[src/rtl/mem_port_arbiter.sv]
// Two-requester arbiter for the unified memory port (IF fetch vs MEM load/store).
// Define MEM_ARB_RR_EN for round-robin priority; default is fixed MEM-over-IF priority.
module mem_port_arbiter #(
    parameter int unsigned TIMEOUT = 255,
    parameter int unsigned CNT_W   = 16
) (
    input  logic clk,
    input  logic rst_n,
    input  logic if_req,
    input  logic mem_req,
    input  logic mem_we,
    input  logic ram_ready,
    input  logic err_clr,
    output logic port_sel,
    output logic ram_en,
    output logic ram_we,
    output logic if_done,
    output logic mem_done,
    output logic busy,
    output logic err
);

    typedef enum logic [1:0] {StIdle, StGntIf, StGntMem} state_e;

    localparam logic [CNT_W-1:0] TimeoutCnt = CNT_W'(TIMEOUT);

    state_e            state_q, state_d;
    logic              port_sel_q, port_sel_d;
    logic              ram_en_q, ram_en_d;
    logic              ram_we_q, ram_we_d;
    logic              err_q, err_d;
    logic [CNT_W-1:0]  cnt_q, cnt_d;
    logic              complete;
    logic              timeout;
    logic              grant_mem;

    assign complete = (state_q != StIdle) && ram_ready;

`ifdef MEM_ARB_RR_EN
    logic last_grant_q, last_grant_d;
    logic arb_last;

    // A completing transaction already counts as the most recent grant.
    assign arb_last     = complete ? (state_q == StGntMem) : last_grant_q;
    assign last_grant_d = complete ? (state_q == StGntMem) : last_grant_q;
    assign grant_mem    = (mem_req && if_req) ? ~arb_last : mem_req;

    always_ff @(posedge clk or negedge rst_n) begin
        if (!rst_n) begin
            last_grant_q <= 1'b0;
        end else begin
            last_grant_q <= last_grant_d;
        end
    end
`else
    assign grant_mem = mem_req;
`endif

    always_comb begin
        state_d  = state_q;
        cnt_d    = cnt_q;
        timeout  = 1'b0;
        if_done  = 1'b0;
        mem_done = 1'b0;
        unique case (state_q)
            StIdle: begin
                if (mem_req || if_req) begin
                    state_d = grant_mem ? StGntMem : StGntIf;
                    cnt_d   = '0;
                end
            end
            StGntIf, StGntMem: begin
                if (ram_ready) begin
                    // A requester that dropped its req mid-access gets no done pulse.
                    if_done  = (state_q == StGntIf) && if_req;
                    mem_done = (state_q == StGntMem) && mem_req;
                    cnt_d    = '0;
                    if (mem_req || if_req) begin
                        state_d = grant_mem ? StGntMem : StGntIf;
                    end else begin
                        state_d = StIdle;
                    end
                end else if (cnt_q == TimeoutCnt) begin
                    timeout = 1'b1;
                    state_d = StIdle;
                end else begin
                    cnt_d = cnt_q + 1'b1;
                end
            end
            default: state_d = StIdle;
        endcase
    end

    // Mux select and enables are registered off the next state; select holds in idle.
    always_comb begin
        port_sel_d = port_sel_q;
        ram_en_d   = 1'b0;
        ram_we_d   = 1'b0;
        unique case (state_d)
            StGntIf: begin
                port_sel_d = 1'b0;
                ram_en_d   = 1'b1;
            end
            StGntMem: begin
                port_sel_d = 1'b1;
                ram_en_d   = 1'b1;
                ram_we_d   = mem_we;
            end
            default: ;
        endcase
    end

    always_comb begin
        err_d = err_q;
        if (timeout) begin
            err_d = 1'b1;
        end else if (err_clr) begin
            err_d = 1'b0;
        end
    end

    always_ff @(posedge clk or negedge rst_n) begin
        if (!rst_n) begin
            state_q    <= StIdle;
            port_sel_q <= 1'b0;
            ram_en_q   <= 1'b0;
            ram_we_q   <= 1'b0;
            err_q      <= 1'b0;
            cnt_q      <= '0;
        end else begin
            state_q    <= state_d;
            port_sel_q <= port_sel_d;
            ram_en_q   <= ram_en_d;
            ram_we_q   <= ram_we_d;
            err_q      <= err_d;
            cnt_q      <= cnt_d;
        end
    end

    assign port_sel = port_sel_q;
    assign ram_en   = ram_en_q;
    assign ram_we   = ram_we_q;
    assign busy     = (state_q != StIdle);
    assign err      = err_q;

endmodule

[config.mk]
export PLATFORM = ihp-sg13g2
export DESIGN_NAME = mem_port_arbiter
export DESIGN_NICKNAME = d
export VERILOG_FILES = /design/src/rtl/mem_port_arbiter.sv
export SDC_FILE = /design/constraint.sdc
export NUM_CORES = 1
export LEC_CHECK = 0
export BUFFER_PORTS_ARGS = -buffer_cell sg13g2_buf_1
export CAP_MARGIN = 30
export CORE_UTILIZATION = 45
export CTS_BUF_LIST = sg13g2_buf_2
export DETAILED_ROUTE_END_ITERATION = 10
export SYNTH_ARGS = -nofsm -noshare
export SYNTH_HDL_FRONTEND = slang
export SYNTH_SLANG_ARGS = --single-unit
export TNS_END_PERCENT = 1
[constraint.sdc]
create_clock -name clk -period 3.3 [get_ports clk]
set_input_delay 0.33 -clock clk [delete_from_list [all_inputs] [get_ports clk]]
set_output_delay 0.33 -clock clk [all_outputs]
set_load 0.02 [all_outputs]
Word-level counts from Yosys, hierarchy flattened
Cells that the tools add are included.
Operators by class
  add/sub/neg operators: 1
  equality and inequality tests: 7
  mux-type cells: 22
  reduce and logical (&&, ||, !) cells: 11
Operators with widths (number)
  16-bit 2-to-1 mux: 3
  16-bit case mux with 2 select lines: 1
  16-bit by 1-bit adder with 16-bit output (second input constant): 1
  16-bit by 8-bit == test with 1-bit output (second input constant): 1
  1-bit 2-to-1 mux: 11
  2-bit 2-to-1 mux: 5
  2-bit nonzero test: 4
  2-bit by 1-bit == test with 1-bit output (second input constant): 2
  2-bit == test (second input constant): 2
  2-bit case mux with 2 select lines: 1
  2-bit OR reduction: 2
  3-bit != test (second input constant): 1
  3-bit AND reduction: 1
  1-bit logical AND: 2
  2-bit logical NOT: 1
  2-bit != test (second input constant): 1
  1-bit case mux with 2 select lines: 1
  1-bit logical OR: 1
Storage, ports and cells
  register bits: 22
  input bits: 7

Logic depth before layout (Yosys ltp)
Gate-level depths: netlist (run 1).
  depth after elaboration: 7
  mapped depth: 7
  gate-level depth less buffers: 5

Least setup slack after synthesis (run 1)
No wires, ideal clock.
  kind: register -> register
  start point: register cnt_q[0]
  end point: register cnt_q[13]
  data arrival time: 1130 ps
  required time: 3181 ps
  slack: 2051 ps
  stages on the path, launching flop included: 6
  path buffers: 0
  clock period less this slack: 1249 ps
  cell sequence: dfrbpq_1 nand4_1 nor4_2 nand3_1 a21o_1 a21o_1
Between the ends
  cells in the longest elaborated chain, start to end: 4
  elaborated cells on any way between the ends: 7
RTL lines
  start: declaration: line 32  | logic [CNT_W-1:0] cnt_q, cnt_d;
  start signal: assignment: line 136  | cnt_q <= cnt_d;
  16-bit by 1-bit adder with 16-bit output: line 87  | cnt_d = cnt_q + 1'b1;
  16-bit 2-to-1 mux: line 83  | end else if (cnt_q == TimeoutCnt) begin
  16-bit 2-to-1 mux: line 73  | if (ram_ready) begin
  16-bit case mux with 2 select lines: line 65  | unique case (state_q)
Several ways; a longest one is shown, not always the timed one. The select of a mux whose other input is x is not followed.
A chain may end at the register's enable or synchronous reset.

Worst setup path after layout (run 1)
Ends and elaborated chain as after synthesis.

==> results of run 1 <==
==> placed cells by master (no fill, tap or decap), types with 5 or more instances in the layout <==
cell	instances
o21ai_1	23
dfrbpq_1	22
buf_1	19
inv_1	17
a21oi_1	17
nand2_1	13
nor2_1	10
nand3_1	10
nand4_1	7
a21o_1	6
buf_2	5
==> final cells by class <==
type | count | area (µm²)
timing repair buffer | 19 | 138
multi-input combinational | 113 | 1070
inverter | 15 | 81.6
sequential | 22 | 1080
clock buffer | 5 | 45.4
clock inverter | 2 | 10.9
fill | 283 | 2380
==> worst max-delay path, delay by kind of cell, from the launching register on <==
| kind | cells | cell delay, ns |
|---|---|---|
| AOI/OAI and AO/OA | 2 | 0.29 |
| DFF | 1 | 0.26 |
| and+or+nand+nor | 3 | 0.88 |
==> metrics by stage <==
step | total power [mW] | setup WS, ns | utilization | hold slack (ns) | cells
floorplan | 0.459 | 2.05 | - | 0.273 | 156
global placement | 0.484 | 1.85 | 0.494 | 0.297 | 169
finish | 0.570 | 1.76 | 0.505 | 0.263 | 176
CTS | 0.573 | 1.79 | 0.505 | 0.257 | 176
detailed placement | 0.487 | 1.82 | 0.494 | 0.291 | 169
global route | 0.595 | 1.66 | 0.505 | 0.245 | 176
==> registers in the layout (all words and copies together), names as in the netlist <==
| register | cells |
|---|---|
| ram_we | 1 |
| port_sel | 1 |
| state_q | 2 |
| err | 1 |
| cnt_q | 16 |
| ram_en | 1 |
==> worst paths after layout <==
path	start	endpoint	slack [ns]
hold / removal	mem_we	ram_we$_DFF_PN0_	0.26
setup / recovery	cnt_q[0]$_DFFE_PN0P_	cnt_q[13]$_DFFE_PN0P_	1.76
hold reg to reg	cnt_q[7]$_DFFE_PN0P_	cnt_q[7]$_DFFE_PN0P_	0.32
min in group asynchronous	rst_n	cnt_q[1]$_DFFE_PN0P_	0.44
setup reg to reg	cnt_q[0]$_DFFE_PN0P_	cnt_q[13]$_DFFE_PN0P_	1.76
max in group asynchronous	rst_n	ram_we$_DFF_PN0_	2.54
==> logic make-up (layout without fill, tap and decap cells) <==
kind of cell | Yosys count | in the layout | share of synthesized area
compound gates | 51 | 51 | 0.218
mux | 1 | 1 | 0.00795
simple gates | 61 | 61 | 0.244
buf+inv | 21 | 41 | 0.0580
flops | 22 | 22 | 0.472
==> per-layer routing <==
metal / routed length [µm] / global-route usage / up-vias
Metal3: 1640 / 0.0841 / 51
Metal4: 234 / 0.00610 / 0
Metal1: - / - / 606
Metal2: 2270 / 0.147 / 507
Metal5: 0 / 0 / -
==> synthesized netlist by cell type (all sizes together) <==
cell type,count,area (µm²)
nor2b,1,9.07
a21oi,17,154
and2,3,27.2
nand2,13,94.3
nor3,4,36.3
nor4,4,54.4
or3,1,12.7
buf,6,50.8
nand3,10,90.7
o21ai,23,209
or2,1,9.07
nand2b,4,36.3
a21o,6,76.2
nand3b,1,12.7
a22oi,4,43.4
or4,1,14.5
a221oi,1,14.5
nor2,11,83.5
dfrbpq,22,1080
inv,15,81.6
nand4,7,76.2
mux2,1,18.1
==> where the power goes <==
| group | switching (mW) | total, mW | internal (mW) |
|---|---|---|---|
| Combinational | 0.0529 | 0.0786 | 0.0256 |
| Sequential | 0.0144 | 0.402 | 0.387 |
| Clock | 0.0573 | 0.0895 | 0.0321 |
==> flow_metrics.py, run 1 <==
metrics = {
    "floorplan": {
        "die_w_um": 106,
        "boundaryPins": 14,
        "rows": 18,
        "nWellTaps": 0,
        "die_area_um2": 11300,
        "core_region_area_um2": 4800,
        "die_h_um": 106,
        "start_util": 0.475,
    },
    "synth": {
        "ys_types": 25,
        "syn_inst": 156,
        "avgSynthCellArea_um2": 14.6,
        "yosys_register_bits": 22,
        "netlist_area_um2": 2280,
        "synth_nets": 163,
        "ys_seq_area_frac": 0.472,
        "yosys_warnings": 1,
    },
    "cts": {
        "clockBufferDepth": 2,
        "cts_sinks": 22,
        "clkTransAtPathRegs_ns": 0.06,
        "hold_buffers": 0,
        "cts_resized": 0,
        "htree_levels": 2,
        "clkLatencyLatePin_ns": 0.21,
        "cts_root_buffer": "buf_2",
        "cts_made_buffers": 5,
        "postCtsSetupRepairBufs": 0,
        "cts_tree": "built",
    },
    "critical_path": {
        "slowest_stage": "nand4_1",
        "path_cells": "nand4_1, nor4_2, nand3_1, a21o_1, a21o_1",
        "critPathArrivalTime_ns": 1.63,
        "critPathMaxFanout": 7,
        "reg2regPathDepth": 5,
        "worstSetupStartpointType": "register",
        "cpMostUsedCell": "a21o_1",
        "max_stage_delay_ns": 0.36,
        "worstPathRequired_ns": 3.40,
        "cp-end-kind": "register",
        "crit_type": "register to register",
    },
    "grt": {
        "grt_pass1_vias": 1163,
        "track_usage": 0.0572,
        "grt_overflow": 0,
        "antenna_found_initial": 0,
        "grt_pass1_wl_mm": 6.96,
        "grt_max_degree": 9,
    },
    "power_and_ir_drop": {
        "power_leakage_nw": 156,
        "vdd_ir_drop_max_v": 0.00133,
        "powerDensity_nw_per_um2": 235,
    },
    "route": {
        "antenna_left": 0,
        "num_vias": 1164,
        "routed_wl_mm": 4.15,
        "drc": 0,
        "avgRoutedWirePerCell_um": 23.6,
        "viasPerCell": 6.61,
        "drt-initial-drc-count": 78,
        "dr.pass1.iters": 4,
    },
    "placement": {
        "port_buffers": 13,
        "hpwl_mm": 3.14,
        "place_area_um2": 2370,
        "gp_congestion": 0.451,
    },
    "timing": {
        "hold_violations": 0,
        "period_share": 0.466,
        "finalSetupTns_ns": 0,
        "fin_crit_ns": 1.54,
        "slew_headroom": 0.848,
        "fmax_ghz": 0.651,
        "tightestPinTransition_ns": 0.382,
        "rsz0062_at_grt": "no",
        "drv_fanout": 0,
        "slew_viol_final": 0,
        "skew_ns": 0.00770,
        "setup_viol": 0,
    },
    "worst_hold_path": {
        "hold_depth": 2,
        "hold_path_class": "input pin to register",
    },
    "layout": {
        "antenna_cells": 0,
        "fin_area_um2": 2430,
        "area_growth_pct": 6.28,
        "fin_nets": 183,
        "drive_above_1_share": 0.0398,
    },
    "run_status": {
        "status": "finished, final reports clean",
    },
    "run": {
        "drv_cap": 0,
    },
}
No activity file was read; power rests on OpenSTA's default activity.
==> inputs of run 2 (changes only) <==
clock period = 1.51 ns   (was 3.3 ns; I/O delays follow)
==> flow_metrics.py, run 2 (same netlist as run 1, synthesis figures left out) <==
metrics = {
    "run_status": {
        "status": "finished, final reports clean",
    },
    "timing": {
        "hold_violations": 0,
        "slew_headroom": 0.879,
        "slew_viol_final": 0,
        "finalSetupTns_ns": 0,
        "skew_ns": 0.0100,
        "period_share": 0.877,
        "rsz0062_at_grt": "no",
        "tightestPinTransition_ns": 0.303,
        "fin_ws_ns": 0.185,
        "drv_fanout": 0,
        "setup_viol": 0,
        "fmax_ghz": 0.755,
        "fin_crit_ns": 1.32,
    },
    "critical_path": {
        "r2r_slack_ns": 0.19,
        "worstPathRequired_ns": 1.58,
        "cp-end-kind": "register",
        "cpMostUsedCell": "nand4_1",
        "path_cells": "nand4_1, buf_1, nor4_2, nand4_1, nand3b_1, o21ai_1",
        "slowest_stage": "nor4_2",
        "crit_type": "register to register",
        "critPathMaxFanout": 7,
        "worstSetupStartpointType": "register",
        "max_stage_delay_ns": 0.28,
        "critPathArrivalTime_ns": 1.40,
    },
    "layout": {
        "top_register": "cnt_q",
        "antenna_cells": 0,
        "fill_cells": 291,
        "largest_reg_flops": 16,
        "final_common_cell": "o21ai_1",
        "final_core_util": 0.510,
        "multi_input_area_um2": 1070,
        "register_area_um2": 1080,
        "fin_nets": 186,
        "final_cell_mix": "23 x o21ai_1, 22 x dfrbpq_1, 21 x buf_1",
        "area_growth_pct": 7.31,
        "drive_above_1_share": 0.0447,
        "reg_top3": "cnt_q (16), state_q (2)",
        "fin_area_um2": 2450,
    },
    "route": {
        "wl_metal4_um": 108,
        "avgRoutedWirePerCell_um": 22.9,
        "dr.pass1.iters": 4,
        "wl_metal3_mm": 1.68,
        "viasPerCell": 6.41,
        "antenna_left": 0,
        "num_vias": 1147,
        "wl_metal2_mm": 2.31,
        "routed_wl_mm": 4.10,
        "drt-initial-drc-count": 77,
        "drc": 0,
    },
    "power_and_ir_drop": {
        "clockPowerShare": 0.156,
        "combinationalPowerShare": 0.141,
        "switching_power_mw": 0.271,
        "power_leakage_nw": 153,
        "vdd_ir_drop_max_v": 0.00281,
        "swShare": 0.217,
        "powerDensity_nw_per_um2": 508,
        "p_seq_frac": 0.703,
        "p_int_mw": 0.974,
    },
    "placement": {
        "pre_cts_slack_ns": 0.222,
        "hpwl_mm": 3.17,
        "port_buffers": 13,
        "gp_congestion": 0.448,
        "place_area_um2": 2390,
    },
    "floorplan": {
        "die_h_um": 106,
        "die_w_um": 106,
        "die_area_um2": 11300,
        "core_region_area_um2": 4800,
        "boundaryPins": 14,
        "rows": 18,
        "nWellTaps": 0,
        "start_util": 0.475,
    },
    "run": {
        "drv_cap": 0,
    },
    "cts": {
        "clkTransAtPathRegs_ns": 0.06,
        "clockBufferDepth": 2,
        "cts_made_buffers": 5,
        "htree_levels": 2,
        "clkLatencyLatePin_ns": 0.20,
        "cts_root_buffer": "buf_2",
        "cts_resized": 0,
        "cts_tree": "built",
        "cts_sinks": 22,
        "postCtsSetupRepairBufs": 0,
        "hold_buffers": 0,
    },
    "grt": {
        "grt_pass1_vias": 1149,
        "grt_overflow": 0,
        "antenna_found_initial": 0,
        "grt_pass1_wl_mm": 6.91,
        "track_usage": 0.0555,
        "grt_max_degree": 9,
    },
    "worst_hold_path": {
        "hold_path_class": "input pin to register",
    },
}
run 2: cell types whose count changed in the layout (fill, tap and decap cells not counted):
cell and change:
buf_1 +2, buf_2 +1
run 2: power groups by stage:
stage / Combinational, mW / Clock [mW] / Sequential (mW)
6_report: 0.176 / 0.194 / 0.876
5_1_grt: 0.201 / 0.220 / 0.877
4_1_cts: 0.178 / 0.201 / 0.874
3_5_place_dp: 0.176 / 0 / 0.890
3_3_place_gp: 0.171 / 0 / 0.888
2_1_floorplan: 0.114 / 0 / 0.890
run 2: layout make-up:
class / instances / share of cell area
inverter: 15 / 0.0333
clock inverter: 2 / 0.00444
clock buffer: 5 / 0.0185
multi-input combinational: 113 / 0.438
timing repair buffer: 22 / 0.0659
sequential: 22 / 0.440
run 2: worst max-delay path: cells and delay by family (launching register included):
kind	cells	cell delay [ns]
flops	1	0.25
compound gates	1	0.05
buf+inv	1	0.15
simple gates	4	0.75
run 2: stage by stage:
stage | power [mW] | instances | hold slack (ns)
5_1_grt | 1.30 | 179 | 0.0774
4_1_cts | 1.25 | 179 | 0.0884
3_3_place_gp | 1.06 | 172 | 0.298
6_report | 1.25 | 179 | 0.0949
2_1_floorplan | 1.00 | 156 | 0.238
3_5_place_dp | 1.07 | 172 | 0.298
run 2: path summary, 6_finish.rpt:
| check | startpoint | depth (start not counted) | to |
|---|---|---|---|
| hold reg to reg | cnt_q[7]$_DFFE_PN0P_ | 2 | cnt_q[7]$_DFFE_PN0P_ |
| max in group asynchronous | rst_n | 2 | cnt_q[11]$_DFFE_PN0P_ |
| min in group asynchronous | rst_n | 1 | cnt_q[3]$_DFFE_PN0P_ |
| setup / recovery | cnt_q[0]$_DFFE_PN0P_ | 6 | cnt_q[14]$_DFFE_PN0P_ |
| hold / removal | mem_we | 2 | ram_we$_DFF_PN0_ |
| setup reg to reg | cnt_q[0]$_DFFE_PN0P_ | 6 | cnt_q[14]$_DFFE_PN0P_ |
run 2: per-layer routing:
layer	GRT usage	part of all wire	up-vias
Metal5	0	0	-
Metal4	0.000436	0.026	0
Metal3	0.0834	0.41	34
Metal2	0.146	0.56	496
Metal1	-	-	617
==> inputs of run 3 (changes only) <==
CAP_MARGIN = default   (was 30)
GPL_TIMING_DRIVEN = 0   (was default)
==> flow_metrics.py, run 3 (same netlist as run 1, synthesis figures left out) <==
metrics = {
    "run_status": {
        "status": "finished, final reports clean",
    },
    "layout": {
        "final_common_cell": "buf_1",
        "largest_reg_flops": 16,
        "final_cell_mix": "25 x buf_1, 23 x o21ai_1, 22 x dfrbpq_1",
        "layout.cells.non_filler": 186,
        "antenna_cells": 0,
        "drive_above_1_share": 0.0753,
        "fin_nets": 193,
        "reg_top3": "cnt_q (16), state_q (2)",
        "fill_cells": 286,
        "area_growth_pct": 11.0,
        "fin_area_um2": 2530,
        "top_register": "cnt_q",
    },
    "route": {
        "drt-initial-drc-count": 147,
        "viasPerCell": 6.61,
        "antenna_left": 0,
        "dr.pass1.iters": 4,
        "drc": 0,
        "avgRoutedWirePerCell_um": 23.7,
        "routed_wl_mm": 4.42,
        "num_vias": 1229,
    },
    "timing": {
        "period_share": 0.930,
        "tightestPinTransition_ns": 0.295,
        "rsz0062_at_grt": "yes",
        "skew_ns": 0.00724,
        "drv_fanout": 0,
        "slew_headroom": 0.882,
        "slew_viol_final": 0,
        "setup_viol": 0,
        "fmax_ghz": 0.712,
        "finalSetupTns_ns": 0,
        "fin_crit_ns": 1.40,
        "holdWs_ns": 0.0871,
        "hold_violations": 0,
    },
    "power_and_ir_drop": {
        "power_leakage_nw": 149,
        "vdd_ir_drop_max_v": 0.00225,
        "powerDensity_nw_per_um2": 499,
    },
    "cts": {
        "htree_levels": 2,
        "cts_root_buffer": "buf_2",
        "cts_sinks": 22,
        "clockBufferDepth": 2,
        "cts_tree": "built",
        "hold_buffers": 0,
        "clkLatencyLatePin_ns": 0.20,
        "clkTransAtPathRegs_ns": 0.07,
        "cts_made_buffers": 5,
    },
    "grt": {
        "track_usage": 0.0608,
        "grt_pass1_vias": 1171,
        "grt_max_degree": 9,
        "grt_overflow": 0,
        "grt_pass1_wl_mm": 7.39,
        "antenna_found_initial": 0,
    },
    "floorplan": {
        "nWellTaps": 0,
        "start_util": 0.475,
        "die_w_um": 106,
        "die_area_um2": 11300,
        "die_h_um": 106,
        "boundaryPins": 14,
        "core_region_area_um2": 4800,
        "rows": 18,
    },
    "placement": {
        "gp_congestion": 0.448,
        "hpwl_mm": 3.30,
        "place_area_um2": 2430,
        "dp_cells": 177,
        "port_buffers": 13,
    },
    "critical_path": {
        "r2r-end": "cnt_q[1]$_DFFE_PN0P_",
        "cp-end-kind": "register",
        "critPathMaxFanout": 8,
        "reg2regPathDepth": 9,
        "startpoint": "state_q[1]$_DFF_PN0_",
        "crit_type": "register to register",
        "critPathArrivalTime_ns": 1.48,
        "r2r_start": "state_q[1]$_DFF_PN0_",
        "worstPathRequired_ns": 1.58,
        "crit_path_end": "cnt_q[1]$_DFFE_PN0P_",
        "r2r_slack_ns": 0.11,
        "worstSetupStartpointType": "register",
    },
    "run": {
        "drv_cap": 0,
    },
    "worst_hold_path": {
        "hold_path_class": "input pin to register",
    },
}
[run 3: report_power, final]
part           internal (mW)  switching (mW)
clock                 0.0703           0.126
combinational         0.0660           0.127
sequential             0.845          0.0275
total                  0.982           0.281
[run 3: per-stage QoR]
step | setup slack [ns] | util | power, mW
6_report | 0.106 | 0.528 | 1.26
3_5_place_dp | 0.0185 | 0.507 | 1.07
5_1_grt | -0.0235 | 0.528 | 1.32
2_1_floorplan | 0.261 | - | 1.00
4_1_cts | 0.0492 | 0.520 | 1.27
3_3_place_gp | 0.0842 | 0.495 | 1.06
[run 3: what timing repair did]
item | in CTS | in global routing
endpoints found under the hold margin | 0 | 0
gates resized for setup | 1 | 4
setup buffers | 0 | 2
endpoints found under the setup margin | 2 | 17
pin swaps | 0 | 2
[run 3: critical path: stages, from the launching register on]
cell and delay, ns:
dfrbpq_1 0.18, buf_1 0.07, buf_1 0.15, nor2_1 0.14, inv_1 0.07, o21ai_1 0.22, buf_2 0.15, buf_2 0.13
a21oi_1 0.05, o21ai_1 0.11
[run 3: how the worst min path moves through the flow]
stage	start	slack (ns)	end	depth (start not counted)
finish	mem_we	0.09	ram_we$_DFF_PN0_	2
floorplan	mem_we	0.24	ram_we$_DFF_PN0_	1
CTS	mem_we	0.08	ram_we$_DFF_PN0_	2
global route	mem_we	0.06	ram_we$_DFF_PN0_	2
detailed placement	mem_we	0.30	ram_we$_DFF_PN0_	2
global placement	mem_we	0.30	ram_we$_DFF_PN0_	2
[run 3: cell type report]
type                    instances  area, µm²  share of cell area
clock buffers                   5       45.4              0.0179
inverters                      15       81.6              0.0322
plain buffers                   6       52.6              0.0208
multi-input cells             113       1090               0.430
repair buffers                 23        176              0.0695
flip-flops and latches         22       1080               0.426
clock inverters                 2       10.9             0.00430
[run 3: layer usage]
layer,global-route usage,routed length (µm)
Metal2,0.167,2390
Metal3,0.0857,1840
Metal4,0.000872,196
Metal5,0,0
